This run uses the ASAP7 PDK with modified .lib files. The gates' delay, capacitance and power values were changed, so the results differ from those of the original ASAP7. The other PDK files (.lef, .gds, wire RC) are unchanged.

### src/rtl/spi_reg_pkg.sv
// Shared types and constants for the SPI register bridge and its register bank.
package spi_reg_pkg;

  typedef enum logic [1:0] {
    ST_IDLE  = 2'd0,
    ST_CMD   = 2'd1,
    ST_WRITE = 2'd2,
    ST_READ  = 2'd3
  } state_e;

  localparam int         CMD_RW_BIT      = 7;
  localparam int         ADDR_W          = 7;
  localparam logic [7:0] ID_BYTE_DEFAULT = 8'hA5;

  function automatic logic addr_in_range(input logic [ADDR_W-1:0] addr, input int num_regs);
    return int'(addr) < num_regs;
  endfunction

endpackage

### src/rtl/spi_reg_bridge_if.sv
// Byte handshake between the SPI peripheral (master side) and the register bridge (slave side).
interface spi_reg_bridge_if;

  logic       i_rxDataValid;
  logic [7:0] i_rxData;
  logic       o_txDataValid;
  logic [7:0] o_txData;

  modport master (
    output i_rxDataValid,
    output i_rxData,
    input  o_txDataValid,
    input  o_txData
  );

  modport slave (
    input  i_rxDataValid,
    input  i_rxData,
    output o_txDataValid,
    output o_txData
  );

endinterface

### src/rtl/spi_reg_bank.sv
// Local register bank: range-checked write port, registered write strobe/address,
// and a combinational read mux that returns 8'h00 for unimplemented addresses.
module spi_reg_bank
  import spi_reg_pkg::*;
#(
  parameter int NUM_REGS = 16
) (
  input  logic                  i_clk,
  input  logic                  i_rst,
  input  logic                  i_wrEn,
  input  logic [ADDR_W-1:0]     i_wrAddr,
  input  logic [7:0]            i_wrData,
  input  logic [ADDR_W-1:0]     i_rdAddr,
  output logic [7:0]            o_rdData,
  output logic [8*NUM_REGS-1:0] o_regs,
  output logic                  o_wrStrobe,
  output logic [ADDR_W-1:0]     o_wrAddr
);

  logic [8*NUM_REGS-1:0] r_regs;
  logic                  r_wrStrobe;
  logic [ADDR_W-1:0]     r_wrAddr;
  logic                  w_wr_ok;

  assign w_wr_ok = i_wrEn && addr_in_range(i_wrAddr, NUM_REGS);

  always_ff @(posedge i_clk) begin
    if (i_rst) begin
      r_regs     <= '0;
      r_wrStrobe <= 1'b0;
      r_wrAddr   <= '0;
    end else begin
      r_wrStrobe <= w_wr_ok;
      if (w_wr_ok) begin
        r_wrAddr <= i_wrAddr;
        for (int i = 0; i < NUM_REGS; i++) begin
          if (i_wrAddr == ADDR_W'(i)) r_regs[8*i +: 8] <= i_wrData;
        end
      end
    end
  end

  // No entry matches an out-of-range address, so the default zero is returned.
  always_comb begin
    o_rdData = 8'h00;
    for (int i = 0; i < NUM_REGS; i++) begin
      if (i_rdAddr == ADDR_W'(i)) o_rdData = r_regs[8*i +: 8];
    end
  end

  assign o_regs     = r_regs;
  assign o_wrStrobe = r_wrStrobe;
  assign o_wrAddr   = r_wrAddr;

endmodule

### src/rtl/spi_reg_bridge.sv
// Command-decoding register bridge behind a Mode 0 SPI peripheral.
// Build option SPI_REG_AUTOINC_EN: address auto-increments after each data byte (burst).
//
// state  | meaning
// IDLE   | frame closed, ID byte loaded for transmit
// CMD    | waiting for the command byte {rw, addr}
// WRITE  | each received byte is written to reg[addr]
// READ   | each received dummy byte loads the next read byte
module spi_reg_bridge
  import spi_reg_pkg::*;
#(
  parameter int         NUM_REGS = 16,
  parameter logic [7:0] ID_BYTE  = ID_BYTE_DEFAULT
) (
  input  logic                  i_clk,
  input  logic                  i_rst,
  input  logic                  i_SPI_CS_n,
  spi_reg_bridge_if.slave       spi,
  output logic [8*NUM_REGS-1:0] o_regs,
  output logic                  o_wrStrobe,
  output logic [ADDR_W-1:0]     o_wrAddr,
  output logic                  o_addrErr
);

  localparam logic [1:0] S_IDLE  = 2'(ST_IDLE);
  localparam logic [1:0] S_CMD   = 2'(ST_CMD);
  localparam logic [1:0] S_WRITE = 2'(ST_WRITE);
  localparam logic [1:0] S_READ  = 2'(ST_READ);

`ifdef SPI_REG_AUTOINC_EN
  localparam logic [ADDR_W-1:0] ADDR_STEP = ADDR_W'(1);
`else
  localparam logic [ADDR_W-1:0] ADDR_STEP = ADDR_W'(0);
`endif

  logic              r_cs_meta1, r_cs_meta2, r_cs_align;
  logic [1:0]        r_flush;
  logic              r_armed;
  logic [1:0]        r_state;
  logic [ADDR_W-1:0] r_addr;
  logic [7:0]        r_txData;
  logic              r_txDataValid;
  logic              r_load_id;
  logic              r_addrErr;

  logic              w_cs_fall, w_cs_rise, w_enter_idle;
  logic              w_rx, w_cmd_rd;
  logic [ADDR_W-1:0] w_cmd_addr, w_addr_next, w_rd_addr;
  logic              w_wr_en, w_rd_load, w_wr_err, w_rd_err;
  logic [7:0]        w_rd_data;

  // Edges are taken between meta2 and the alignment flop so the FSM reacts on
  // the same edge the aligned CS changes. A fall only counts once CS has been
  // seen high after reset, so a reset inside a frame waits for the next frame.
  assign w_cs_fall    = r_armed & r_cs_align & ~r_cs_meta2;
  assign w_cs_rise    = ~r_cs_align & r_cs_meta2;
  assign w_enter_idle = w_cs_rise && (r_state != S_IDLE);

  assign w_rx        = spi.i_rxDataValid;
  assign w_cmd_rd    = spi.i_rxData[CMD_RW_BIT];
  assign w_cmd_addr  = spi.i_rxData[ADDR_W-1:0];
  assign w_addr_next = r_addr + ADDR_STEP;

  always_comb begin
    w_wr_en   = 1'b0;
    w_rd_load = 1'b0;
    w_rd_addr = r_addr;
    case (r_state)
      S_CMD: begin
        if (w_rx && w_cmd_rd) begin
          w_rd_load = 1'b1;
          w_rd_addr = w_cmd_addr;
        end
      end
      S_WRITE: w_wr_en = w_rx;
      S_READ: begin
        if (w_rx) begin
          w_rd_load = 1'b1;
          w_rd_addr = w_addr_next;
        end
      end
      default: ;
    endcase
  end

  assign w_wr_err = w_wr_en & ~addr_in_range(r_addr, NUM_REGS);
  assign w_rd_err = w_rd_load & ~addr_in_range(w_rd_addr, NUM_REGS);

  always_ff @(posedge i_clk) begin
    if (i_rst) begin
      r_cs_meta1 <= 1'b1;
      r_cs_meta2 <= 1'b1;
      r_cs_align <= 1'b1;
      r_flush    <= 2'b00;
      r_armed    <= 1'b0;
    end else begin
      r_cs_meta1 <= i_SPI_CS_n;
      r_cs_meta2 <= r_cs_meta1;
      r_cs_align <= r_cs_meta2;
      r_flush    <= {r_flush[0], 1'b1};
      r_armed    <= r_armed | (r_flush[1] & r_cs_meta2);
    end
  end

  always_ff @(posedge i_clk) begin
    if (i_rst) begin
      r_state <= S_IDLE;
      r_addr  <= '0;
    end else begin
      case (r_state)
        S_IDLE: if (w_cs_fall) r_state <= S_CMD;
        S_CMD: begin
          if (w_rx) begin
            r_addr  <= w_cmd_addr;
            r_state <= w_cmd_rd ? S_READ : S_WRITE;
          end
        end
        S_WRITE, S_READ: if (w_rx) r_addr <= w_addr_next;
        default: r_state <= S_IDLE;
      endcase
      // Any byte in this cycle has already been acted on above; the close wins the state.
      if (w_enter_idle) r_state <= S_IDLE;
    end
  end

  always_ff @(posedge i_clk) begin
    if (i_rst) begin
      r_txData      <= ID_BYTE;
      r_txDataValid <= 1'b0;
      r_load_id     <= 1'b1;
      r_addrErr     <= 1'b0;
    end else begin
      r_addrErr <= r_addrErr | w_wr_err | w_rd_err;
      if (r_load_id || w_enter_idle) begin
        r_txData      <= ID_BYTE;
        r_txDataValid <= 1'b1;
        r_load_id     <= 1'b0;
      end else if (w_rd_load) begin
        r_txData      <= w_rd_data;
        r_txDataValid <= 1'b1;
      end else begin
        r_txDataValid <= 1'b0;
      end
    end
  end

  spi_reg_bank #(
    .NUM_REGS (NUM_REGS)
  ) u_bank (
    .i_clk      (i_clk),
    .i_rst      (i_rst),
    .i_wrEn     (w_wr_en),
    .i_wrAddr   (r_addr),
    .i_wrData   (spi.i_rxData),
    .i_rdAddr   (w_rd_addr),
    .o_rdData   (w_rd_data),
    .o_regs     (o_regs),
    .o_wrStrobe (o_wrStrobe),
    .o_wrAddr   (o_wrAddr)
  );

  assign spi.o_txData      = r_txData;
  assign spi.o_txDataValid = r_txDataValid;
  assign o_addrErr         = r_addrErr;

endmodule

### src/flat_wrapper.sv
// flat-port wrapper written by rule: the top's interface ports become plain ports
module spi_reg_bridge_flat import spi_reg_pkg::*;
#(
  parameter int         NUM_REGS = 16,
  parameter logic [7:0] ID_BYTE  = ID_BYTE_DEFAULT
)
  (i_clk, i_rst, i_SPI_CS_n, o_regs, o_wrStrobe, o_wrAddr, o_addrErr, spi_i_rxDataValid, spi_i_rxData, spi_o_txDataValid, spi_o_txData);
  spi_reg_bridge_if spi_i ();
  input  logic i_clk;
  input  logic i_rst;
  input  logic i_SPI_CS_n;
  output logic [8*NUM_REGS-1:0] o_regs;
  output logic o_wrStrobe;
  output logic [ADDR_W-1:0] o_wrAddr;
  output logic o_addrErr;
  input wire logic [$bits(spi_i.i_rxDataValid)-1:0] spi_i_rxDataValid;
  input wire logic [$bits(spi_i.i_rxData)-1:0] spi_i_rxData;
  output wire logic [$bits(spi_i.o_txDataValid)-1:0] spi_o_txDataValid;
  output wire logic [$bits(spi_i.o_txData)-1:0] spi_o_txData;
  assign spi_i.i_rxDataValid = spi_i_rxDataValid;
  assign spi_i.i_rxData = spi_i_rxData;
  assign spi_o_txDataValid = spi_i.o_txDataValid;
  assign spi_o_txData = spi_i.o_txData;
  spi_reg_bridge #(.NUM_REGS(NUM_REGS), .ID_BYTE(ID_BYTE)) u_core (.i_clk(i_clk), .i_rst(i_rst), .i_SPI_CS_n(i_SPI_CS_n), .spi(spi_i), .o_regs(o_regs), .o_wrStrobe(o_wrStrobe), .o_wrAddr(o_wrAddr), .o_addrErr(o_addrErr));
endmodule
### config.mk
export PLATFORM = asap7
export DESIGN_NAME = spi_reg_bridge_flat
export DESIGN_NICKNAME = d
export VERILOG_FILES = /design/src/rtl/spi_reg_pkg.sv /design/src/rtl/spi_reg_bridge_if.sv /design/src/rtl/spi_reg_bank.sv /design/src/rtl/spi_reg_bridge.sv /design/src/flat_wrapper.sv
export SDC_FILE = /design/constraint.sdc
export NUM_CORES = 1
export LEC_CHECK = 0
export BC_NLDM_LIB_FILES = /design/modified/asap7sc7p5t_AO_RVT_FF_nldm_211120.lib /design/modified/asap7sc7p5t_INVBUF_RVT_FF_nldm_220122.lib /design/modified/asap7sc7p5t_OA_RVT_FF_nldm_211120.lib /design/modified/asap7sc7p5t_SIMPLE_RVT_FF_nldm_211120.lib /design/modified/asap7sc7p5t_SEQ_RVT_FF_nldm_220123.lib
export BUFFER_PORTS_ARGS = -buffer_cell BUFx2_ASAP7_75t_R
export CAP_MARGIN = 0
export CORE_MARGIN = 3
export CORE_UTILIZATION = 40
export CORNER = BC
export DETAILED_ROUTE_END_ITERATION = 7
export PLACE_DENSITY = 0.68
export SETUP_SLACK_MARGIN = 10.0
export SLEW_MARGIN = 25
export SYNTH_ARGS = -nofsm -noshare
export SYNTH_HDL_FRONTEND = slang
export SYNTH_SLANG_ARGS = --single-unit
### constraint.sdc
# times in ps, capacitances in fF
create_clock -name i_clk -period 400 [get_ports i_clk]
set_input_delay 80 -clock i_clk [delete_from_list [all_inputs] [get_ports i_clk]]
set_output_delay 80 -clock i_clk [all_outputs]
set_load 0.5 [all_outputs]
### asap7_excerpts/config.mk
# From asap7/config.mk (excerpt)
# The design's config.mk overrides what is set with ?=.
export DONT_USE_CELLS          = *x1p*_ASAP7* *xp*_ASAP7*
export DONT_USE_CELLS          += SDF* ICG*
export MIN_ROUTING_LAYER       ?= M2
export MIN_CLK_ROUTING_LAYER   ?= M4
export MAX_ROUTING_LAYER       ?= M7
### asap7_excerpts/tech.lef
# From asap7/lef/asap7_tech_1x_201209.lef (excerpt)
LAYER M2
  TYPE ROUTING ;
  DIRECTION HORIZONTAL ;
  WIDTH 0.018 ;
  PITCH 0.045 0.036 ;
END M2
LAYER M3
  TYPE ROUTING ;
  DIRECTION VERTICAL ;
  PITCH 0.036 ;
  WIDTH 0.018 ;
END M3
LAYER M4
  TYPE ROUTING ;
  DIRECTION HORIZONTAL ;
  PITCH 0.048 ;
  WIDTH 0.024 ;
END M4
LAYER M5
  TYPE ROUTING ;
  DIRECTION VERTICAL ;
  PITCH 0.048 ;
  WIDTH 0.024 ;
END M5
LAYER M6
  TYPE ROUTING ;
  DIRECTION HORIZONTAL ;
  PITCH 0.064 ;
  WIDTH 0.032 ;
END M6
LAYER M7
  TYPE ROUTING ;
  DIRECTION VERTICAL ;
  PITCH 0.064 ;
  WIDTH 0.032 ;
  TYPE ROUTING ;
  DIRECTION VERTICAL ;
END M7
# From asap7/lef/asap7sc7p5t_28_R_1x_220121a.lef (excerpt)
SITE asap7sc7p5t
  CLASS CORE ;
  SIZE 0.054 BY 0.270 ;
END asap7sc7p5t
### asap7_excerpts/setRC.tcl
# From asap7/setRC.tcl (excerpt)
# Resistance in kohm and capacitance in fF, per um of wire. Final timing uses extracted values instead.
set_layer_rc -layer M2 -resistance 4.62311E-02 -capacitance 1.84542E-01
set_layer_rc -layer M3 -resistance 3.63251E-02 -capacitance 1.53955E-01
set_layer_rc -layer M4 -resistance 2.03083E-02 -capacitance 1.89434E-01
set_layer_rc -layer M5 -resistance 1.93005E-02 -capacitance 1.71593E-01
set_layer_rc -layer M6 -resistance 1.18619E-02 -capacitance 1.76146E-01
set_layer_rc -layer M7 -resistance 1.25311E-02 -capacitance 1.47030E-01
set_wire_rc -signal -resistance 3.23151E-02 -capacitance 1.73323E-01
set_wire_rc -clock -resistance 5.13971E-02 -capacitance 1.44549E-01
### asap7_excerpts/modified/cells.lib
/* modified .lib (not the original values) */
/* Excerpt of the modified library that the flow read. Cells: for some kinds of gate, the type with
   the most instances after synthesis of the first run. It also covers part of the worst setup path
   after layout of the first run. Delay tables are given for some arcs of that path, cut to the rows
   and columns near its slews and loads. Further tables are examples, with their first few index
   points only. All files have the units and conditions of the first. Everything else is left out.
   */
/* /design/modified/asap7sc7p5t_AO_RVT_FF_nldm_211120.lib (modified) */
library (asap7sc7p5t_AO_RVT_FF_nldm_211120) {
  delay_model : table_lookup;
  capacitive_load_unit (1,ff);
  leakage_power_unit : "1pW";
  time_unit : "1ps";
  voltage_unit : "1V";
  input_threshold_pct_fall : 50;
  input_threshold_pct_rise : 50;
  nom_voltage : 0.77;
  output_threshold_pct_fall : 50;
  output_threshold_pct_rise : 50;
  slew_lower_threshold_pct_fall : 10;
  slew_lower_threshold_pct_rise : 10;
  slew_upper_threshold_pct_fall : 90;
  slew_upper_threshold_pct_rise : 90;
  lu_table_template (delay_template_7x7_x1) {
    variable_1 : input_net_transition;
    variable_2 : total_output_net_capacitance;
  }
  cell (AO21x1_ASAP7_75t_R) {
    area : 0.08748;
    leakage_power () {
      value : 128.764;
    }
    pin (Y) {
      direction : output;
      function : "(A1 * A2) + (B)";
      max_capacitance : 46.08;
      timing () {
        related_pin : "A1";
        timing_sense : positive_unate;
        timing_type : combinational;
        cell_rise (delay_template_7x7_x1) {
          index_1 ("5, 10, 20");
          index_2 ("0.72, 1.44, 2.88");
          values ( \
            "16.8585, 19.9686, 25.5391", \
            "18.0589, 21.174, 26.7372", \
            "20.0464, 23.2185, 28.8408" \
          );
        }
      }
    }
    pin (A1) {
      direction : input;
      capacitance : 0.558007;
      rise_capacitance : 0.558007;
      fall_capacitance : 0.550437;
    }
    pin (A2) {
      direction : input;
      capacitance : 0.570756;
      rise_capacitance : 0.570756;
      fall_capacitance : 0.570601;
    }
    pin (B) {
      direction : input;
      capacitance : 0.571017;
      rise_capacitance : 0.564136;
      fall_capacitance : 0.571017;
    }
  }
}
/* /design/modified/asap7sc7p5t_INVBUF_RVT_FF_nldm_220122.lib (modified) */
library (asap7sc7p5t_INVBUF_RVT_FF_nldm_211120) {
  lu_table_template (delay_template_7x7_x1) {
    variable_1 : input_net_transition;
    variable_2 : total_output_net_capacitance;
  }
  cell (BUFx2_ASAP7_75t_R) {
    area : 0.0729;
    leakage_power () {
      value : 124.379;
    }
    pin (Y) {
      direction : output;
      function : "A";
      max_capacitance : 92.16;
    }
    pin (A) {
      direction : input;
      capacitance : 0.611665;
      rise_capacitance : 0.611665;
      fall_capacitance : 0.611308;
    }
  }
  cell (BUFx3_ASAP7_75t_R) {
    area : 0.08748;
    pin (Y) {
      direction : output;
      function : "A";
      max_capacitance : 92.16;
      timing () {
        related_pin : "A";
        timing_sense : positive_unate;
        timing_type : combinational;
        cell_rise (delay_template_7x7_x1) {
          index_1 ("20, 40");
          index_2 ("1.44, 2.88, 5.76, 11.52");
          values ( \
            "26.1121, 28.8667, 33.6508, 42.3365", \
            "32.005, 34.862, 39.6998, 48.5379" \
          );
        }
      }
    }
    pin (A) {
      direction : input;
      capacitance : 0.735124;
      rise_capacitance : 0.734968;
      fall_capacitance : 0.735124;
    }
  }
  cell (INVx1_ASAP7_75t_R) {
    area : 0.04374;
    leakage_power () {
      value : 24.4622;
    }
    pin (Y) {
      direction : output;
      function : "!A";
      max_capacitance : 46.08;
    }
    pin (A) {
      direction : input;
      capacitance : 0.676879;
      rise_capacitance : 0.676841;
      fall_capacitance : 0.676879;
    }
  }
  cell (INVx2_ASAP7_75t_R) {
    area : 0.05832;
    pin (Y) {
      direction : output;
      function : "!A";
      max_capacitance : 92.16;
      timing () {
        related_pin : "A";
        timing_sense : negative_unate;
        timing_type : combinational;
        cell_rise (delay_template_7x7_x1) {
          index_1 ("10, 20, 40");
          index_2 ("2.88, 5.76, 11.52");
          values ( \
            "16.5468, 23.921, 38.73", \
            "21.85, 30.7275, 45.5297", \
            "29.0051, 41.0506, 58.8662" \
          );
        }
      }
    }
    pin (A) {
      direction : input;
      capacitance : 1.30725;
      rise_capacitance : 1.3063;
      fall_capacitance : 1.30725;
    }
  }
}
/* /design/modified/asap7sc7p5t_OA_RVT_FF_nldm_211120.lib (modified) */
library (asap7sc7p5t_OA_RVT_FF_nldm_211120) {
  lu_table_template (delay_template_7x7_x1) {
    variable_1 : input_net_transition;
    variable_2 : total_output_net_capacitance;
  }
  power_lut_template (power_template_7x7_x1) {
    variable_1 : input_transition_time;
    variable_2 : total_output_net_capacitance;
  }
  cell (OA211x2_ASAP7_75t_R) {
    area : 0.11664;
    leakage_power () {
      value : 158.213;
    }
    pin (Y) {
      direction : output;
      function : "(A1 * B * C) + (A2 * B * C)";
      max_capacitance : 92.16;
      timing () {
        related_pin : "A2";
        timing_sense : positive_unate;
        timing_type : combinational;
        cell_rise (delay_template_7x7_x1) {
          index_1 ("80, 160");
          index_2 ("1.44, 2.88, 5.76");
          values ( \
            "42.4085, 46.2426, 52.4601", \
            "51.2897, 55.3082, 61.7187" \
          );
        }
      }
      internal_power () {
        related_pin : "C";
        when : "(!A1 * A2 * B)";
        rise_power (power_template_7x7_x1) {
          index_1 ("5, 10");
          index_2 ("1.44, 2.88, 5.76");
          values ( \
            "0.295083, 0.302797, 0.31467", \
            "0.292346, 0.299799, 0.311775" \
          );
        }
      }
    }
    pin (A1) {
      direction : input;
      capacitance : 0.573636;
      rise_capacitance : 0.568837;
      fall_capacitance : 0.573636;
    }
    pin (A2) {
      direction : input;
      capacitance : 0.604644;
      rise_capacitance : 0.604271;
      fall_capacitance : 0.604644;
    }
    pin (B) {
      direction : input;
      capacitance : 0.463238;
      rise_capacitance : 0.463238;
      fall_capacitance : 0.456108;
    }
    pin (C) {
      direction : input;
      capacitance : 0.474097;
      rise_capacitance : 0.474097;
      fall_capacitance : 0.465491;
    }
  }
}
/* /design/modified/asap7sc7p5t_SIMPLE_RVT_FF_nldm_211120.lib (modified) */
library (asap7sc7p5t_SIMPLE_RVT_FF_nldm_250407) {
  lu_table_template (delay_template_7x7) {
    variable_1 : input_net_transition;
    variable_2 : total_output_net_capacitance;
  }
  power_lut_template (power_template_7x7) {
    variable_1 : input_transition_time;
    variable_2 : total_output_net_capacitance;
  }
  cell (AND3x1_ASAP7_75t_R) {
    area : 0.08748;
    cell_leakage_power : 88.9856;
    leakage_power () {
      value : 88.9856;
    }
    pin (Y) {
      direction : output;
      function : "(A * B * C)";
      max_capacitance : 46.08;
      timing () {
        related_pin : "A";
        timing_sense : positive_unate;
        timing_type : combinational;
        cell_rise (delay_template_7x7) {
          index_1 ("5, 10, 20");
          index_2 ("0.72, 1.44");
          values ( \
            "22.1275, 25.7238", \
            "23.8915, 27.4678", \
            "27.3883, 30.9833" \
          );
        }
      }
    }
    pin (A) {
      direction : input;
      capacitance : 0.555324;
      rise_capacitance : 0.554559;
      fall_capacitance : 0.555324;
    }
    pin (B) {
      direction : input;
      capacitance : 0.52058;
      rise_capacitance : 0.52058;
      fall_capacitance : 0.511085;
    }
    pin (C) {
      direction : input;
      capacitance : 0.548604;
      rise_capacitance : 0.548604;
      fall_capacitance : 0.538456;
    }
  }
  cell (NAND2x1_ASAP7_75t_R) {
    area : 0.08748;
    cell_leakage_power : 70.1019;
    leakage_power () {
      value : 70.1019;
    }
    pin (Y) {
      direction : output;
      function : "(!A) + (!B)";
      max_capacitance : 46.08;
      timing () {
        related_pin : "B";
        timing_sense : negative_unate;
        timing_type : combinational;
        cell_rise (delay_template_7x7) {
          index_1 ("40, 80, 160");
          index_2 ("2.88, 5.76, 11.52");
          values ( \
            "37.3902, 52.2939, 77.4948", \
            "50.3221, 70.0503, 100.153", \
            "69.1995, 95.163, 134.936" \
          );
        }
      }
      internal_power () {
        related_pin : "B";
        rise_power (power_template_7x7) {
          index_1 ("5, 10, 20");
          index_2 ("0.72, 1.44, 2.88");
          values ( \
            "0.189064, 0.206708, 0.222852", \
            "0.172438, 0.187746, 0.205551", \
            "0.16656, 0.175718, 0.188003" \
          );
        }
      }
    }
    pin (A) {
      direction : input;
      capacitance : 1.11135;
      rise_capacitance : 1.11135;
      fall_capacitance : 1.07667;
    }
    pin (B) {
      direction : input;
      capacitance : 1.11297;
      rise_capacitance : 1.11131;
      fall_capacitance : 1.11297;
    }
  }
  cell (NOR2x1_ASAP7_75t_R) {
    area : 0.08748;
    cell_leakage_power : 46.3316;
    leakage_power () {
      value : 46.3316;
    }
    pin (Y) {
      direction : output;
      function : "(!A * !B)";
      max_capacitance : 46.08;
      timing () {
        related_pin : "B";
        timing_sense : negative_unate;
        timing_type : combinational;
        cell_fall (delay_template_7x7) {
          index_1 ("20, 40, 80, 160");
          index_2 ("11.52, 23.04, 46.08");
          values ( \
            "50.3464, 87.7744, 162.39", \
            "59.3324, 96.7865, 171.434", \
            "76.2411, 114.941, 189.657", \
            "99.8515, 148.599, 226.058" \
          );
        }
      }
    }
    pin (A) {
      direction : input;
      capacitance : 1.23107;
      rise_capacitance : 1.18961;
      fall_capacitance : 1.23107;
    }
    pin (B) {
      direction : input;
      capacitance : 1.24773;
      rise_capacitance : 1.24773;
      fall_capacitance : 1.24552;
    }
  }
  cell (OR4x1_ASAP7_75t_R) {
    area : 0.10206;
    cell_leakage_power : 83.3139;
    leakage_power () {
      value : 83.3139;
    }
    pin (Y) {
      direction : output;
      function : "(A) + (B) + (C) + (D)";
      max_capacitance : 46.08;
      timing () {
        related_pin : "B";
        timing_sense : positive_unate;
        timing_type : combinational;
        cell_rise (delay_template_7x7) {
          index_1 ("10, 20");
          index_2 ("2.88, 5.76, 11.52");
          values ( \
            "20.0652, 28.5326, 45.3318", \
            "22.5736, 31.0628, 47.8709" \
          );
        }
      }
    }
    pin (A) {
      direction : input;
      capacitance : 0.558391;
      rise_capacitance : 0.558391;
      fall_capacitance : 0.557073;
    }
    pin (B) {
      direction : input;
      capacitance : 0.521598;
      rise_capacitance : 0.511822;
      fall_capacitance : 0.521598;
    }
    pin (C) {
      direction : input;
      capacitance : 0.520484;
      rise_capacitance : 0.509716;
      fall_capacitance : 0.520484;
    }
    pin (D) {
      direction : input;
      capacitance : 0.535877;
      rise_capacitance : 0.52417;
      fall_capacitance : 0.535877;
    }
  }
}
/* /design/modified/asap7sc7p5t_SEQ_RVT_FF_nldm_220123.lib (modified) */
library (asap7sc7p5t_SEQ_RVT_FF_nldm_220123) {
  lu_table_template (delay_template_7x7) {
    variable_1 : input_net_transition;
    variable_2 : total_output_net_capacitance;
  }
  power_lut_template (passive_power_template_7x1) {
    variable_1 : input_transition_time;
  }
  cell (DFFHQNx1_ASAP7_75t_R) {
    area : 0.2916;
    leakage_power () {
      value : 215.498;
    }
    pin (QN) {
      direction : output;
      function : "IQN";
      max_capacitance : 46.08;
      timing () {
        related_pin : "CLK";
        timing_sense : non_unate;
        timing_type : rising_edge;
        cell_fall (delay_template_7x7) {
          index_1 ("20, 40");
          index_2 ("1.44, 2.88");
          values ( \
            "54.445, 62.2947", \
            "59.7778, 67.6257" \
          );
        }
      }
    }
    pin (CLK) {
      direction : input;
      capacitance : 0.50113;
      rise_capacitance : 0.496751;
      fall_capacitance : 0.50113;
      internal_power () {
        when : "(!D * !QN)";
        fall_power (passive_power_template_7x1) {
          index_1 ("5, 10, 20");
          values ( \
            "0.525555, 0.521313, 0.517537" \
          );
        }
      }
    }
    pin (D) {
      direction : input;
      capacitance : 0.596496;
      rise_capacitance : 0.596496;
      fall_capacitance : 0.594486;
    }
    ff (IQN,IQNN) {
      clocked_on : "CLK";
      next_state : "!D";
    }
  }
}
# results with the modified .lib
# The excerpt's cells in the synthesized netlist of the first run
# synth_cells_by_type
lib_cell,n,area_um2
OA211x2,163,19.012
DFFHQNx1,162,47.239
INVx1,156,6.823
NAND2x1,116,10.148
BUFx2,67,4.884
AO21x1,54,4.724
OR4x1,17,1.735
AND3x1,9,0.787
NOR2x1,8,0.700
BUFx3,2,0.175
INVx2,2,0.117
types not in the excerpt (35),172,22.934
all cells,928,119.279

# Worst setup path after layout of the first run, arc by arc
# With extracted wires. A load is pins plus wire; the timer also models wire resistance, so a delay can differ from the table's value at that load.
# layout_path_start
path_type,register to register
launch_clock_arrival_ps,111.8
# layout_path_arcs
lib_cell,pins,edge_in_out,input_wire_delay_ps,input_slew_ps,fanout,output_load_fF,cell_delay_ps,out_arrival_ps
DFFHQNx1,CLK->QN,rise->fall,0.0,22.1,2,2.10,58.5,170.3
INVx2,A->Y,fall->rise,0.1,28.8,5,4.21,29.5,200.0
BUFx3,A->Y,rise->rise,0.6,38.7,4,3.37,35.1,235.7
OR4x1,B->Y,rise->rise,0.2,18.1,13,9.15,39.8,275.7
NOR2x1,B->Y,rise->fall,1.6,65.8,18,15.07,79.1,356.4
NAND2x1,B->Y,fall->rise,5.3,126.4,8,5.89,85.3,446.9
OA211x2,A2->Y,rise->rise,0.5,103.7,1,0.74,43.1,490.5
# layout_path_end
arrival_ps,490.6
required_time_ps,498.3
slack_ps,7.7

# results with the modified .lib
==> summary.md, run 1 <==
| Metric | Value |
|---|---|
| Total negative slack | `0 ps` |
| M2 routing resource usage after global routing | `16.9%` |
| Power density over the cells | `7740 nW/µm²` |
| Crit path largest cell delay | `85 ps` |
| Post-route standard cell area excluding fillers | `140 µm²` |
| Clock period minus worst slack | `392 ps` |
| Wire length of the first global-routing pass | `5200 µm` |
| RSZ-0062 raised after global routing | `yes` |
| Crit-path cells | `INVx2 > BUFx3 > OR4x1 > NOR2x1 > NAND2x1 > OA211x2` |
| Initial Util | `40.7%` |
| Longest Clk Path Bufs | `2` |
| Clock root buffer | `BUFx4` |
| Worst path slowest cell | `NAND2x1` |
| Post-Synthesis Cell Area | `119 µm²` |
| Headroom to the max-slew limit | `38.9%` |
| Seq cells post-synth | `162` |
| Kind of launch point of the worst setup path | `register` |
| Total gr overflow | `0` |
| Fmax | `2550 MHz` |
| Top cell family by delay on the critical path | `simple AND/OR/NAND/NOR gates` |
| Number of maximum-capacitance constraint violations | `0` |
| Gr usage total | `7.80%` |
| Fraction of final layout cells with drive strength greater than 1 | `47.9%` |
| Global routing M3 resource utilization | `15.3%` |
| Antenna Nets Post-Route | `0` |
| Layout area overhead | `17.6%` |
| Via count of the first global-routing pass | `8351` |
| Final Skew | `8.89 ps` |
| Final routed DRC violation total | `0` |
| Die Y-Extent | `23.3 µm` |
| Endpoint type of the worst setup path | `register` |
| Horizontal die dimension | `23.3 µm` |
| Largest area contributor in the synthesized netlist | `DFFHQNx1` |
| Final HPWL DP | `2810 µm` |
| Max Transition Viols Final | `0` |
| Required time at the worst-slack endpoint | `498 ps` |
| Fillers | `1521` |
| Final standard cell utilization of the core | `47.9%` |
| Area contributors post-synth | `DFFHQNx1 (40%), OA211x2 (16%), NAND2x1 (8.5%)` |
| Total core area | `293 µm²` |
| Number of buffers inserted by port buffering | `157` |
| First DRT Iteration DRCs | `222` |
| Hold depth | `2` |
| Number of rows in the core area | `63` |
| Transition time at the pin with the least slew margin | `195 ps` |
| M4 capacity usage during global routing | `3.27%` |
| Net count, final | `1113` |
| Async SR Flop Fraction | `0%` |
| Number of antenna cells inserted | `0` |
| Area after detailed placement | `134 µm²` |
| Number of warnings printed during yosys synthesis | `1` |
| Min setup slack post-route | `7.71 ps` |
| FF-to-FF path depth | `6` |
| Buffers and inverters on the worst path | `2` |
| Post-Syn Nets | `940` |
| Fin. Hold Viols | `0` |
| Post-Place Setup Slack | `-36.8 ps` |
| Post-synth top area share | `39.6%` |
| Wire length after detailed routing | `3610 µm` |
| Critical Path Fanout Max | `18` |
| Pin count of the biggest net entering global routing | `82` |
| Via count | `9594` |
| Clock sink count | `162` |
| Post-synthesis instance total | `928` |
| Drt via density | `7.74` |
| Top Ports | `158` |
| Arrival time at the worst endpoint | `491 ps` |
| Cell total after placement | `1202` |
| Number of non-filler instances in the completed layout | `1239` |
| Register area share after synthesis | `39.6%` |
| Max IR drop VDD | `3090 µV` |
| Global route hottest layer | `M2` |
| TritonCTS Buffers | `17` |
| Final routed wire length divided by cell count | `2.92 µm` |
| Distinct cell type count of the synthesized netlist | `46` |
| Final worst path period share | `98.1%` |
| Later-pin clock latency in the skew report | `115 ps` |
| Clock-pin slew of the registers on the worst-case setup and hold paths | `23 ps` |
| Worst hold-check path type | `input pin to register` |
| # setup viols final | `0` |
| Leak Pwr | `0.139 µW` |
| Critical path start-end classification | `register to register` |
| Routability Congestion | `0.585` |
| Die footprint | `541 µm²` |
| Clock tree from TritonCTS | `built` |
| H-tree Lvls | `4` |
| Most instantiated flip-flop cell in the synthesis netlist | `DFFHQNx1` |
| Stages on worst setup path | `6` |
| Average footprint of a synthesized cell | `0.129 µm²` |
| DRT Pass-1 Iters | `4` |
| Result of the run | `completed` |
-- power breakdown --
| group | switching, µW | total (µW) | internal, µW |
|---|---|---|---|
| combinational | 39.1 | 63.8 | 24.6 |
| sequential | 2.15 | 440 | 438 |
| clock | 254 | 582 | 328 |
| total | 295 | 1090 | 790 |
-- flip-flops by register name, indices dropped and copies added, names as in the netlist, 2 cells and up --
signal and count:
u_core.r_flush 2, u_core.spi.o_txData 8, u_core.u_bank.o_wrAddr 7, u_core.r_addr 7, u_core.r_state 2, u_core.u_bank.o_regs 128
-- cell usage in the layout (no fill, tap or decap), types with 17 or more instances in the layout --
cell type,synthesis,final
OA211x2,163,163
BUFx2,67,162
DFFHQNx1,162,160
INVx1,156,155
NAND2x1,116,114
BUFx3,2,60
AO21x1,54,52
OA21x2,24,24
OA222x2,18,18
OR4x1,17,17
BUFx6f,8,17
-- layer usage --
layer | up-vias | wire length, µm
M7 | - | 0
M6 | 0 | 4
M2 | 5221 | 1300
M1 | 3585 | -
M3 | 664 | 1700
M4 | 120 | 437
M5 | 4 | 166
-- worst register-to-register path: stages, from the launching register on --
cell      delay (ps)
DFFHQNx1          59
INVx2             30
BUFx3             36
OR4x1             40
NOR2x1            81
NAND2x1           91
OA211x2           44
-- through the flow --
stage | power, µW | hold slack (ps)
4_1_cts | 1090 | 1.07
6_report | 1090 | 7.17
3_3_place_gp | 519 | 44.9
3_5_place_dp | 519 | 45.0
2_1_floorplan | 503 | 44.6
5_1_grt | 1110 | 2.38
-- logic make-up (layout without fill, tap and decap cells) --
family / Yosys count / in the layout / synth area share [%]
compound gates: 316 / 317 / 32.0
simple gates: 206 / 206 / 16.3
flops: 162 / 162 / 39.6
buf+inv: 244 / 428 / 12.1
-- layout make-up --
cell class / instances / area (µm²) / share of cell area, %
timing repair buffer: 238 / 19.5 / 13.9
inverter: 159 / 7.06 / 5.03
multi-input combinational: 523 / 58.0 / 41.4
tap: 126 / 3.67 / 2.62
clock buffer: 20 / 3.69 / 2.63
sequential: 162 / 47.3 / 33.7
clock inverter: 11 / 0.991 / 0.707
-- cells in the mapped netlist, drive strengths merged (9+ instances only) --
library cell  instances
AND2                  9
AND3                 11
AO21                 54
BUF                  85
DFFHQN              162
INV                 159
NAND2               116
OA21                 24
OA211               163
OA222                18
OAI21                11
OR3                  19
OR4                  18
-- repair_timing --
item / in CTS / in global routing
pin swaps: 1 / 10
setup endpoints to repair: 21 / 48
endpoints found under the hold margin: 5 / 1
gates resized for setup: 5 / 19
hold buffers: 2 / 1
gates cloned: 1 / 0
setup buffers: 0 / 2
-- path summary, 6_finish.rpt --
check / slack, ps / to / start
setup / recovery: 8 / u_core.u_bank.o_regs[48]$_SDFFE_PP0P_ / u_core.r_state[0]$_SDFFE_PP0P_
hold / removal: 7 / u_core.r_load_id$_SDFFE_PP1P_ / i_rst
setup reg to reg: 8 / u_core.u_bank.o_regs[48]$_SDFFE_PP0P_ / u_core.r_state[0]$_SDFFE_PP0P_
hold reg to reg: 46 / u_core.r_cs_meta2$_SDFF_PP1_ / u_core.r_cs_meta1$_SDFF_PP1_
(Power assumes the default switching activity.)
==> inputs of run 2 (changes only) <==
--- a/config.mk
+++ b/config.mk
@@ -17,4 +17,6 @@
 export SLEW_MARGIN = 25
 export SYNTH_ARGS = -nofsm -noshare
 export SYNTH_HDL_FRONTEND = slang
+export SYNTH_HIERARCHICAL = 1
+export SYNTH_MINIMUM_KEEP_SIZE = 0
 export SYNTH_SLANG_ARGS = --single-unit
# results with the modified .lib
==> summary.md, run 2 <==
| Metric | Value |
|---|---|
| Result of the run | `finished with violations` |
| Violations in the final reports | `setup timing` |
| Most instantiated flip-flop cell in the synthesis netlist | `DFFHQNx1` |
| Net count, final | `1132` |
| TritonCTS Buffers | `17` |
| Average footprint of a synthesized cell | `0.124 µm²` |
| Post-Synthesis Cell Area | `118 µm²` |
| Part of the total power dissipated in combinational logic | `5.0%` |
| Die footprint | `536 µm²` |
| Number of maximum-capacitance constraint violations | `0` |
| Max Transition Viols Final | `0` |
| Drt via density | `7.49` |
| Final HPWL DP | `2630 µm` |
| Clock period minus worst slack | `435 ps` |
| Critical Path Fanout Max | `8` |
| Clock-pin slew of the registers on the worst-case setup and hold paths | `21 ps` |
| Min setup slack post-route | `-34.9 ps` |
| Post-synthesis instance total | `951` |
| Die Y-Extent | `23.2 µm` |
| Layout area overhead | `17.0%` |
| Routability Congestion | `0.565` |
| Critical path start-end classification | `register to register` |
| DRT Pass-1 Iters | `6` |
| Area contributors post-synth | `DFFHQNx1 (40%), OA211x2 (16%), NAND2x1 (14%)` |
| R2R setup slack | `-35 ps` |
| Final Skew | `6.67 ps` |
| Total core area | `287 µm²` |
| Number of antenna cells inserted | `0` |
| Net Sw Frac | `25.5%` |
| Worst flop-to-flop path endpoint | `u_core/spi.o_txData[7]$_SDFFE_PP1P_` |
| Most frequent standard cell in the layout excluding fill and tap cells | `NAND2x1` |
| Fillers | `1503` |
| Top Ports | `158` |
| Fmax | `2300 MHz` |
| Post-Place Setup Slack | `-121 ps` |
| Wire length on M3 | `1560 µm` |
| List of most frequent post-synthesis cells | `NAND2x1 (185), INVx1 (176), DFFHQNx1 (162)` |
| Pin count of the biggest net entering global routing | `98` |
| Arrival time at the worst endpoint | `545 ps` |
| Hold depth | `3` |
| Seq pwr share | `38.7%` |
| Commonest non-fill, non-tap cells in the layout | `NAND2x1 (182), INVx1 (166), BUFx2 (163), DFFHQNx1 (162), OA211x2 (161)` |
| RSZ-0062 raised after global routing | `yes` |
| Via count of the first global-routing pass | `7989` |
| Number of warnings printed during yosys synthesis | `34` |
| Final standard cell utilization of the core | `48.1%` |
| H-tree Lvls | `4` |
| FF-to-FF Start | `u_core/r_state[1]$_SDFFE_PP0P_` |
| Worst path slowest cell | `DFFHQNx1` |
| Number of buffers inserted by port buffering | `157` |
| Wire length of the first global-routing pass | `4940 µm` |
| Later-pin clock latency in the skew report | `113 ps` |
| M4 wire length | `489 µm` |
| Clock root buffer | `BUFx4` |
| Final routed wire length divided by cell count | `2.79 µm` |
| Flip-flop count of the largest register, all copies and words added | `128` |
| Longest Clk Path Bufs | `2` |
| Cell internal pwr | `847 µW` |
| Post-Syn Nets | `963` |
| Dominant cell by count in the synthesized netlist | `NAND2x1` |
| Crit-path cells | `INVx3 > OR4x2 > NAND2x1 > OA21x2 > BUFx6f > NAND2x1 > OA211x2 > AO21x1 > AO221x1 > AO33x2 > AO21x1 > OR2x2 > AO21x1` |
| Largest area contributor in the synthesized netlist | `DFFHQNx1` |
| Worst Hold Path EP | `u_core/r_cs_meta1$_SDFF_PP1_` |
| Clock sink count | `162` |
| Transition time at the pin with the least slew margin | `245 ps` |
| M2 wire length | `1340 µm` |
| Number of rows in the core area | `62` |
| Final routed DRC violation total | `0` |
| Async SR Flop Fraction | `0%` |
| Fraction of final layout cells with drive strength greater than 1 | `44.4%` |
| Post-synth top area share | `40.1%` |
| # setup viols final | `8` |
| Kind of launch point of the worst setup path | `register` |
| Wire length after detailed routing | `3510 µm` |
| Power density over the cells | `8250 nW/µm²` |
| Endpoint type of the worst setup path | `register` |
| Most frequent cell on the critical path | `AO21x1` |
| Total gr overflow | `0` |
| Crit path largest cell delay | `63 ps` |
| Via count | `9409` |
| Required time at the worst-slack endpoint | `510 ps` |
| Headroom to the max-slew limit | `23.5%` |
| Initial Util | `41.1%` |
| Antenna Nets Post-Route | `0` |
| Max IR drop VDD | `2880 µV` |
| Worst hold-check path type | `input pin to register` |
| Seq cells post-synth | `162` |
| FF-to-FF path depth | `13` |
| Final worst path period share | `109%` |
| Clk network pwr share | `56.3%` |
| Leak Pwr | `0.134 µW` |
| Fin. Hold Viols | `0` |
| Net switching power | `290 µW` |
| Gr usage total | `7.53%` |
| Horizontal die dimension | `23.2 µm` |
| First DRT Iteration DRCs | `266` |
| Clock tree from TritonCTS | `built` |
| Hold Startpoint | `i_SPI_CS_n` |
| Distinct cell type count of the synthesized netlist | `35` |
| Worst hold slack | `5.81 ps` |
| Register area share after synthesis | `40.1%` |
==> run 2: cell types whose count changed after synthesis, sizes merged, moves of 10 or more <==
cell / previous run / this run
AO21: 54 / 30
AO32: 0 / 12
INV: 159 / 182
NAND2: 116 / 189
NOR2: 8 / 18
OA222: 18 / 6
==> run 2: cells by family (layout without fill, tap and decap cells) <==
family | count (synthesis) | count (layout) | synth area share [%]
flops | 162 | 162 | 40.1
buf+inv | 260 | 439 | 14.0
compound gates | 249 | 250 | 24.5
simple gates | 280 | 282 | 21.4
==> run 2: worst max path at each step <==
stage                                    from                             endpoint  slack [ps]  depth (start not counted)
2_1_floorplan               spi_i_rxDataValid  u_core/spi.o_txData[3]$_SDFFE_PP0P_         -55                         14
3_3_place_gp                spi_i_rxDataValid  u_core/spi.o_txData[1]$_SDFFE_PP0P_        -118                         12
3_5_place_dp                spi_i_rxDataValid  u_core/spi.o_txData[1]$_SDFFE_PP0P_        -121                         12
4_1_cts        u_core/r_state[1]$_SDFFE_PP0P_  u_core/spi.o_txData[7]$_SDFFE_PP1P_         -32                         13
5_1_grt        u_core/r_state[1]$_SDFFE_PP0P_  u_core/spi.o_txData[7]$_SDFFE_PP1P_         -42                         13
6_report       u_core/r_state[1]$_SDFFE_PP0P_  u_core/spi.o_txData[7]$_SDFFE_PP1P_         -35                         13
==> run 2: through the flow <==
step	area (µm²)	cells	total power, µW	setup TNS, ps
2_1_floorplan	118	951	496	-398
3_3_place_gp	131	1212	512	-3039
3_5_place_dp	131	1212	512	-2907
4_1_cts	137	1253	1140	-221
5_1_grt	138	1257	1160	-300
6_report	138	1257	1140	-247
==> run 2: worst max-delay path: cells and delay by family (launching register included) <==
family,cells,cell delay [ps]
and+or+nand+nor,4,96
buffers and inverters,2,54
DFF,1,63
AOI/OAI and AO/OA,7,213
==> run 2: final cells by class <==
| type | count | area (µm²) | area share, % |
|---|---|---|---|
| Clock buffer | 23 | 4.43 | 3.22 |
| Clock inverter | 9 | 0.816 | 0.593 |
| Sequential cell | 162 | 47.2 | 34.3 |
| Timing Repair Buffer | 225 | 18.5 | 13.4 |
| Tap cell | 124 | 3.62 | 2.63 |
| Multi-Input combinational cell | 532 | 54.7 | 39.8 |
| Inverter | 182 | 8.38 | 6.09 |
==> run 2: power groups by stage <==
stage	logic (µW)	registers, µW	clock network (µW)
floorplan	38.3	458	0
global placement	53.8	458	0
detailed placement	53.9	458	0
CTS	56.3	440	642
global route	59.1	440	660
finish	56.9	440	640
==> run 2: per-layer routing <==
layer / global-route usage [%] / up-vias
M4: 4.11 / 107
M5: 1.87 / 2
M6: 0 / 0
M1: - / 3503
M7: 0 / -
M2: 16.9 / 5096
M3: 13.9 / 701
==> run 2: repair_timing <==
action                                  in CTS  in global routing
gates cloned                                 4                  2
pin swaps                                   10                 11
endpoints found under the hold margin        2                  0
resized for setup                            9                 10
endpoints found under the setup margin       8                 94
hold buffers                                 2                  0
setup buffers                                3                  2
==> inputs of run 3 (changes only) <==
--- a/config.mk
+++ b/config.mk
@@ -5,14 +5,15 @@
 export SDC_FILE = /design/constraint.sdc
 export NUM_CORES = 1
 export LEC_CHECK = 0
+export ABC_AREA = 1
 export BC_NLDM_LIB_FILES = /design/modified/asap7sc7p5t_AO_RVT_FF_nldm_211120.lib /design/modified/asap7sc7p5t_INVBUF_RVT_FF_nldm_220122.lib /design/modified/asap7sc7p5t_OA_RVT_FF_nldm_211120.lib /design/modified/asap7sc7p5t_SIMPLE_RVT_FF_nldm_211120.lib /design/modified/asap7sc7p5t_SEQ_RVT_FF_nldm_220123.lib
 export BUFFER_PORTS_ARGS = -buffer_cell BUFx2_ASAP7_75t_R
 export CAP_MARGIN = 0
 export CORE_MARGIN = 3
-export CORE_UTILIZATION = 40
+export CORE_UTILIZATION = 50
 export CORNER = BC
 export DETAILED_ROUTE_END_ITERATION = 7
-export PLACE_DENSITY = 0.68
+export PLACE_DENSITY = 0.8
 export SETUP_SLACK_MARGIN = 10.0
 export SLEW_MARGIN = 25
 export SYNTH_ARGS = -nofsm -noshare
# results with the modified .lib
==> summary.md, run 3 <==
| Metric | Value |
|---|---|
| Horizontal die dimension | `21.4 µm` |
| Clock period minus worst slack | `469 ps` |
| Kind of launch point of the worst setup path | `register` |
| Number of rows in the core area | `56` |
| Crit-path cells | `INVx2 > NAND2x2 > NOR2x1 > AOI21x1 > INVx1 > OR3x2 > BUFx4f > OR4x1 > NAND2x1 > OAI21x1 > AOI21x1 > OR5x1 > OR5x1 > INVx2 > OA21x2 > NAND2x1` |
| Number of non-filler instances in the completed layout | `1283` |
| Final Skew | `8.47 ps` |
| H-tree Lvls | `4` |
| M4 wire length | `608 µm` |
| Crit path largest cell delay | `74 ps` |
| FF-to-FF path depth | `16` |
| Worst flop-to-flop path endpoint | `u_core/spi.o_txData[2]$_SDFFE_PP1P_` |
| Post-Synthesis Cell Area | `118 µm²` |
| Longest Clk Path Bufs | `2` |
| Largest area contributor in the synthesized netlist | `DFFHQNx1` |
| Final routed DRC violation total | `0` |
| Required time at the worst-slack endpoint | `492 ps` |
| Worst path slowest cell | `DFFHQNx2` |
| Later-pin clock latency in the skew report | `114 ps` |
| Net Sw Frac | `24.1%` |
| Seq cells post-synth | `162` |
| Average footprint of a synthesized cell | `0.123 µm²` |
| Total core area | `232 µm²` |
| Final worst path period share | `117%` |
| Die footprint | `457 µm²` |
| Initial Util | `51.0%` |
| Worst Hold Path EP | `u_core/r_state[0]$_SDFFE_PP0P_` |
| List of most frequent post-synthesis cells | `INVx1 (178), DFFHQNx1 (162), NAND2x1 (153)` |
| Arrival time at the worst endpoint | `561 ps` |
| Most instantiated flip-flop cell in the synthesis netlist | `DFFHQNx1` |
| Top cell family by delay on the critical path | `simple AND/OR/NAND/NOR gates` |
| Hold depth | `2` |
| Net count, final | `1170` |
| Endpoint type of the worst setup path | `register` |
| M2 wire length | `1210 µm` |
| Drt via density | `7.52` |
| Total gr overflow | `0` |
| Area of combinational cells with multiple inputs | `57.9 µm²` |
| Fmax | `2130 MHz` |
| Distinct cell type count of the synthesized netlist | `31` |
| Fin. Hold Viols | `0` |
| # setup viols final | `98` |
| Number of antenna cells inserted | `0` |
| Dominant cell by count in the synthesized netlist | `INVx1` |
| Part of the total power dissipated in combinational logic | `4.7%` |
| Post-synthesis instance total | `958` |
| Leak Pwr | `0.137 µW` |
| Number of maximum-capacitance constraint violations | `0` |
| Final routed wire length divided by cell count | `2.77 µm` |
| Buffers and inverters on the worst path | `4` |
| Most frequent standard cell in the layout excluding fill and tap cells | `INVx1` |
| Cell total after placement | `1218` |
| Transition time at the pin with the least slew margin | `170 ps` |
| Headroom to the max-slew limit | `46.9%` |
| Post-synth top area share | `40.0%` |
| Number of buffers inserted by port buffering | `157` |
| Critical Path Fanout Max | `15` |
| Async SR Flop Fraction | `0%` |
| Fraction of final layout cells with drive strength greater than 1 | `42.4%` |
| Critical path start-end classification | `register to register` |
| Clock tree from TritonCTS | `built` |
| Clock sink count | `162` |
| Flip-flop count of the largest register, all copies and words added | `128` |
| FF/Latch Area | `47.3 µm²` |
| Cell internal pwr | `886 µW` |
| Wire length after detailed routing | `3560 µm` |
| Min setup slack post-route | `-68.8 ps` |
| Clk network pwr share | `57.6%` |
| Clock root buffer | `BUFx4` |
| Register area share after synthesis | `40.0%` |
| Final standard cell utilization of the core | `61.3%` |
| Power density over the cells | `8210 nW/µm²` |
| Worst hold-check path type | `input pin to register` |
| Number of warnings printed during yosys synthesis | `34` |
| First DRT Iteration DRCs | `365` |
| Wire length on M3 | `1600 µm` |
| Layout area overhead | `20.2%` |
| R2R setup slack | `-69 ps` |
| Max IR drop VDD | `3160 µV` |
| Fillers | `1184` |
| Antenna Nets Post-Route | `0` |
| TritonCTS Buffers | `17` |
| DRT Pass-1 Iters | `6` |
| Via count of the first global-routing pass | `8317` |
| Via count | `9651` |
| Die Y-Extent | `21.4 µm` |
| Final HPWL DP | `2620 µm` |
| Total chip power | `1170 µW` |
| Area contributors post-synth | `DFFHQNx1 (40%), OA211x2 (13%), NAND2x1 (11%)` |
| Wire length of the first global-routing pass | `5010 µm` |
| Routability Congestion | `0.611` |
| Result of the run | `finished with violations` |
| Hold Startpoint | `spi_i_rxData[7]` |
| Violations in the final reports | `setup timing` |
| Gr usage total | `8.84%` |
| Clock-pin slew of the registers on the worst-case setup and hold paths | `21 ps` |
| Commonest non-fill, non-tap cells in the layout | `INVx1 (172), BUFx2 (167), DFFHQNx1 (161), NAND2x1 (140), OA211x2 (133)` |
| Max Transition Viols Final | `0` |
| Net switching power | `281 µW` |
| Post-Syn Nets | `970` |
| RSZ-0062 raised after global routing | `yes` |
| Top Ports | `158` |
| FF-to-FF Start | `u_core/r_state[0]$_SDFFE_PP0P_` |
| Seq pwr share | `37.6%` |
| Pin count of the biggest net entering global routing | `76` |
run 3: cell types whose count changed after synthesis, sizes merged, moves of 6 or more:
| cell | change |
|---|---|
| AOI21 | +8 |
| OR4 | +13 |
| NAND2 | -27 |
| OAI21 | +15 |
| AO21 | -15 |
| OA222 | -6 |
| BUF | -15 |
| OA211 | -28 |
| OR5 | +12 |
| NOR2 | +78 |
| OR3 | -8 |
| OR2 | -12 |
run 3: power groups by stage:
stage,clock [µW],combinational [µW],sequential [µW]
finish,672,55.3,439
global route,690,57.0,439
CTS,672,53.9,439
detailed placement,0,52.3,457
global placement,0,51.9,457
floorplan,0,39.1,457
run 3: cell families (layout without fill, tap and decap cells):
family,count (synthesis),in the layout,synth area share (%)
compound gates,212,212,20.8
flops,162,162,40.0
simple gates,334,339,26.8
buf+inv,250,458,12.4
run 3: metal layers:
layer | part of all wire (%) | track usage (%) | vias up
M7 | 0 | 0 | -
M3 | 45 | 16.7 | 865
M5 | 3.8 | 2.57 | 2
M1 | - | - | 3539
M6 | 0 | 0 | 0
M2 | 34 | 19.3 | 5133
M4 | 17 | 4.74 | 112
run 3: worst max path at each step:
stage	start	endpoint	slack, ps	depth (start not counted)
CTS	u_core/r_state[1]$_SDFFE_PP0P_	u_core/spi.o_txData[7]$_SDFFE_PP1P_	-62	15
global route	u_core/r_state[1]$_SDFFE_PP0P_	u_core/spi.o_txData[5]$_SDFFE_PP1P_	-78	15
detailed placement	spi_i_rxDataValid	u_core/spi.o_txData[2]$_SDFFE_PP1P_	-96	15
floorplan	u_core/r_state[1]$_SDFFE_PP0P_	u_core/spi.o_txData[0]$_SDFFE_PP1P_	-69	16
global placement	spi_i_rxDataValid	u_core/spi.o_txData[2]$_SDFFE_PP1P_	-89	15
finish	u_core/r_state[0]$_SDFFE_PP0P_	u_core/spi.o_txData[2]$_SDFFE_PP1P_	-69	16
run 3: metrics by stage:
stage,hold slack [ps],setup TNS (ps),setup WS (ps),area [µm²]
floorplan,44.6,-459,-69.2,119
global placement,45.0,-722,-88.6,133
detailed placement,47.2,-1026,-95.8,133
CTS,2.75,-641,-61.7,141
global route,1.36,-2287,-78.4,142
finish,6.28,-1269,-68.8,142
run 3: final cells by class:
cell class / count / share of cell area [%]
clock inverters: 5 / 0.308
flip-flops and latches: 162 / 33.2
inverters: 187 / 5.98
multi-input cells: 551 / 40.7
well taps: 112 / 2.30
clock buffers: 27 / 3.55
repair buffers: 239 / 13.9
run 3: what timing repair did:
item,in CTS,in global routing
setup endpoints to repair,133,136
pin swaps,17,11
endpoints found under the hold margin,6,0
hold buffers,3,0
gates cloned,7,9
resized for setup,11,22
setup buffers,13,1
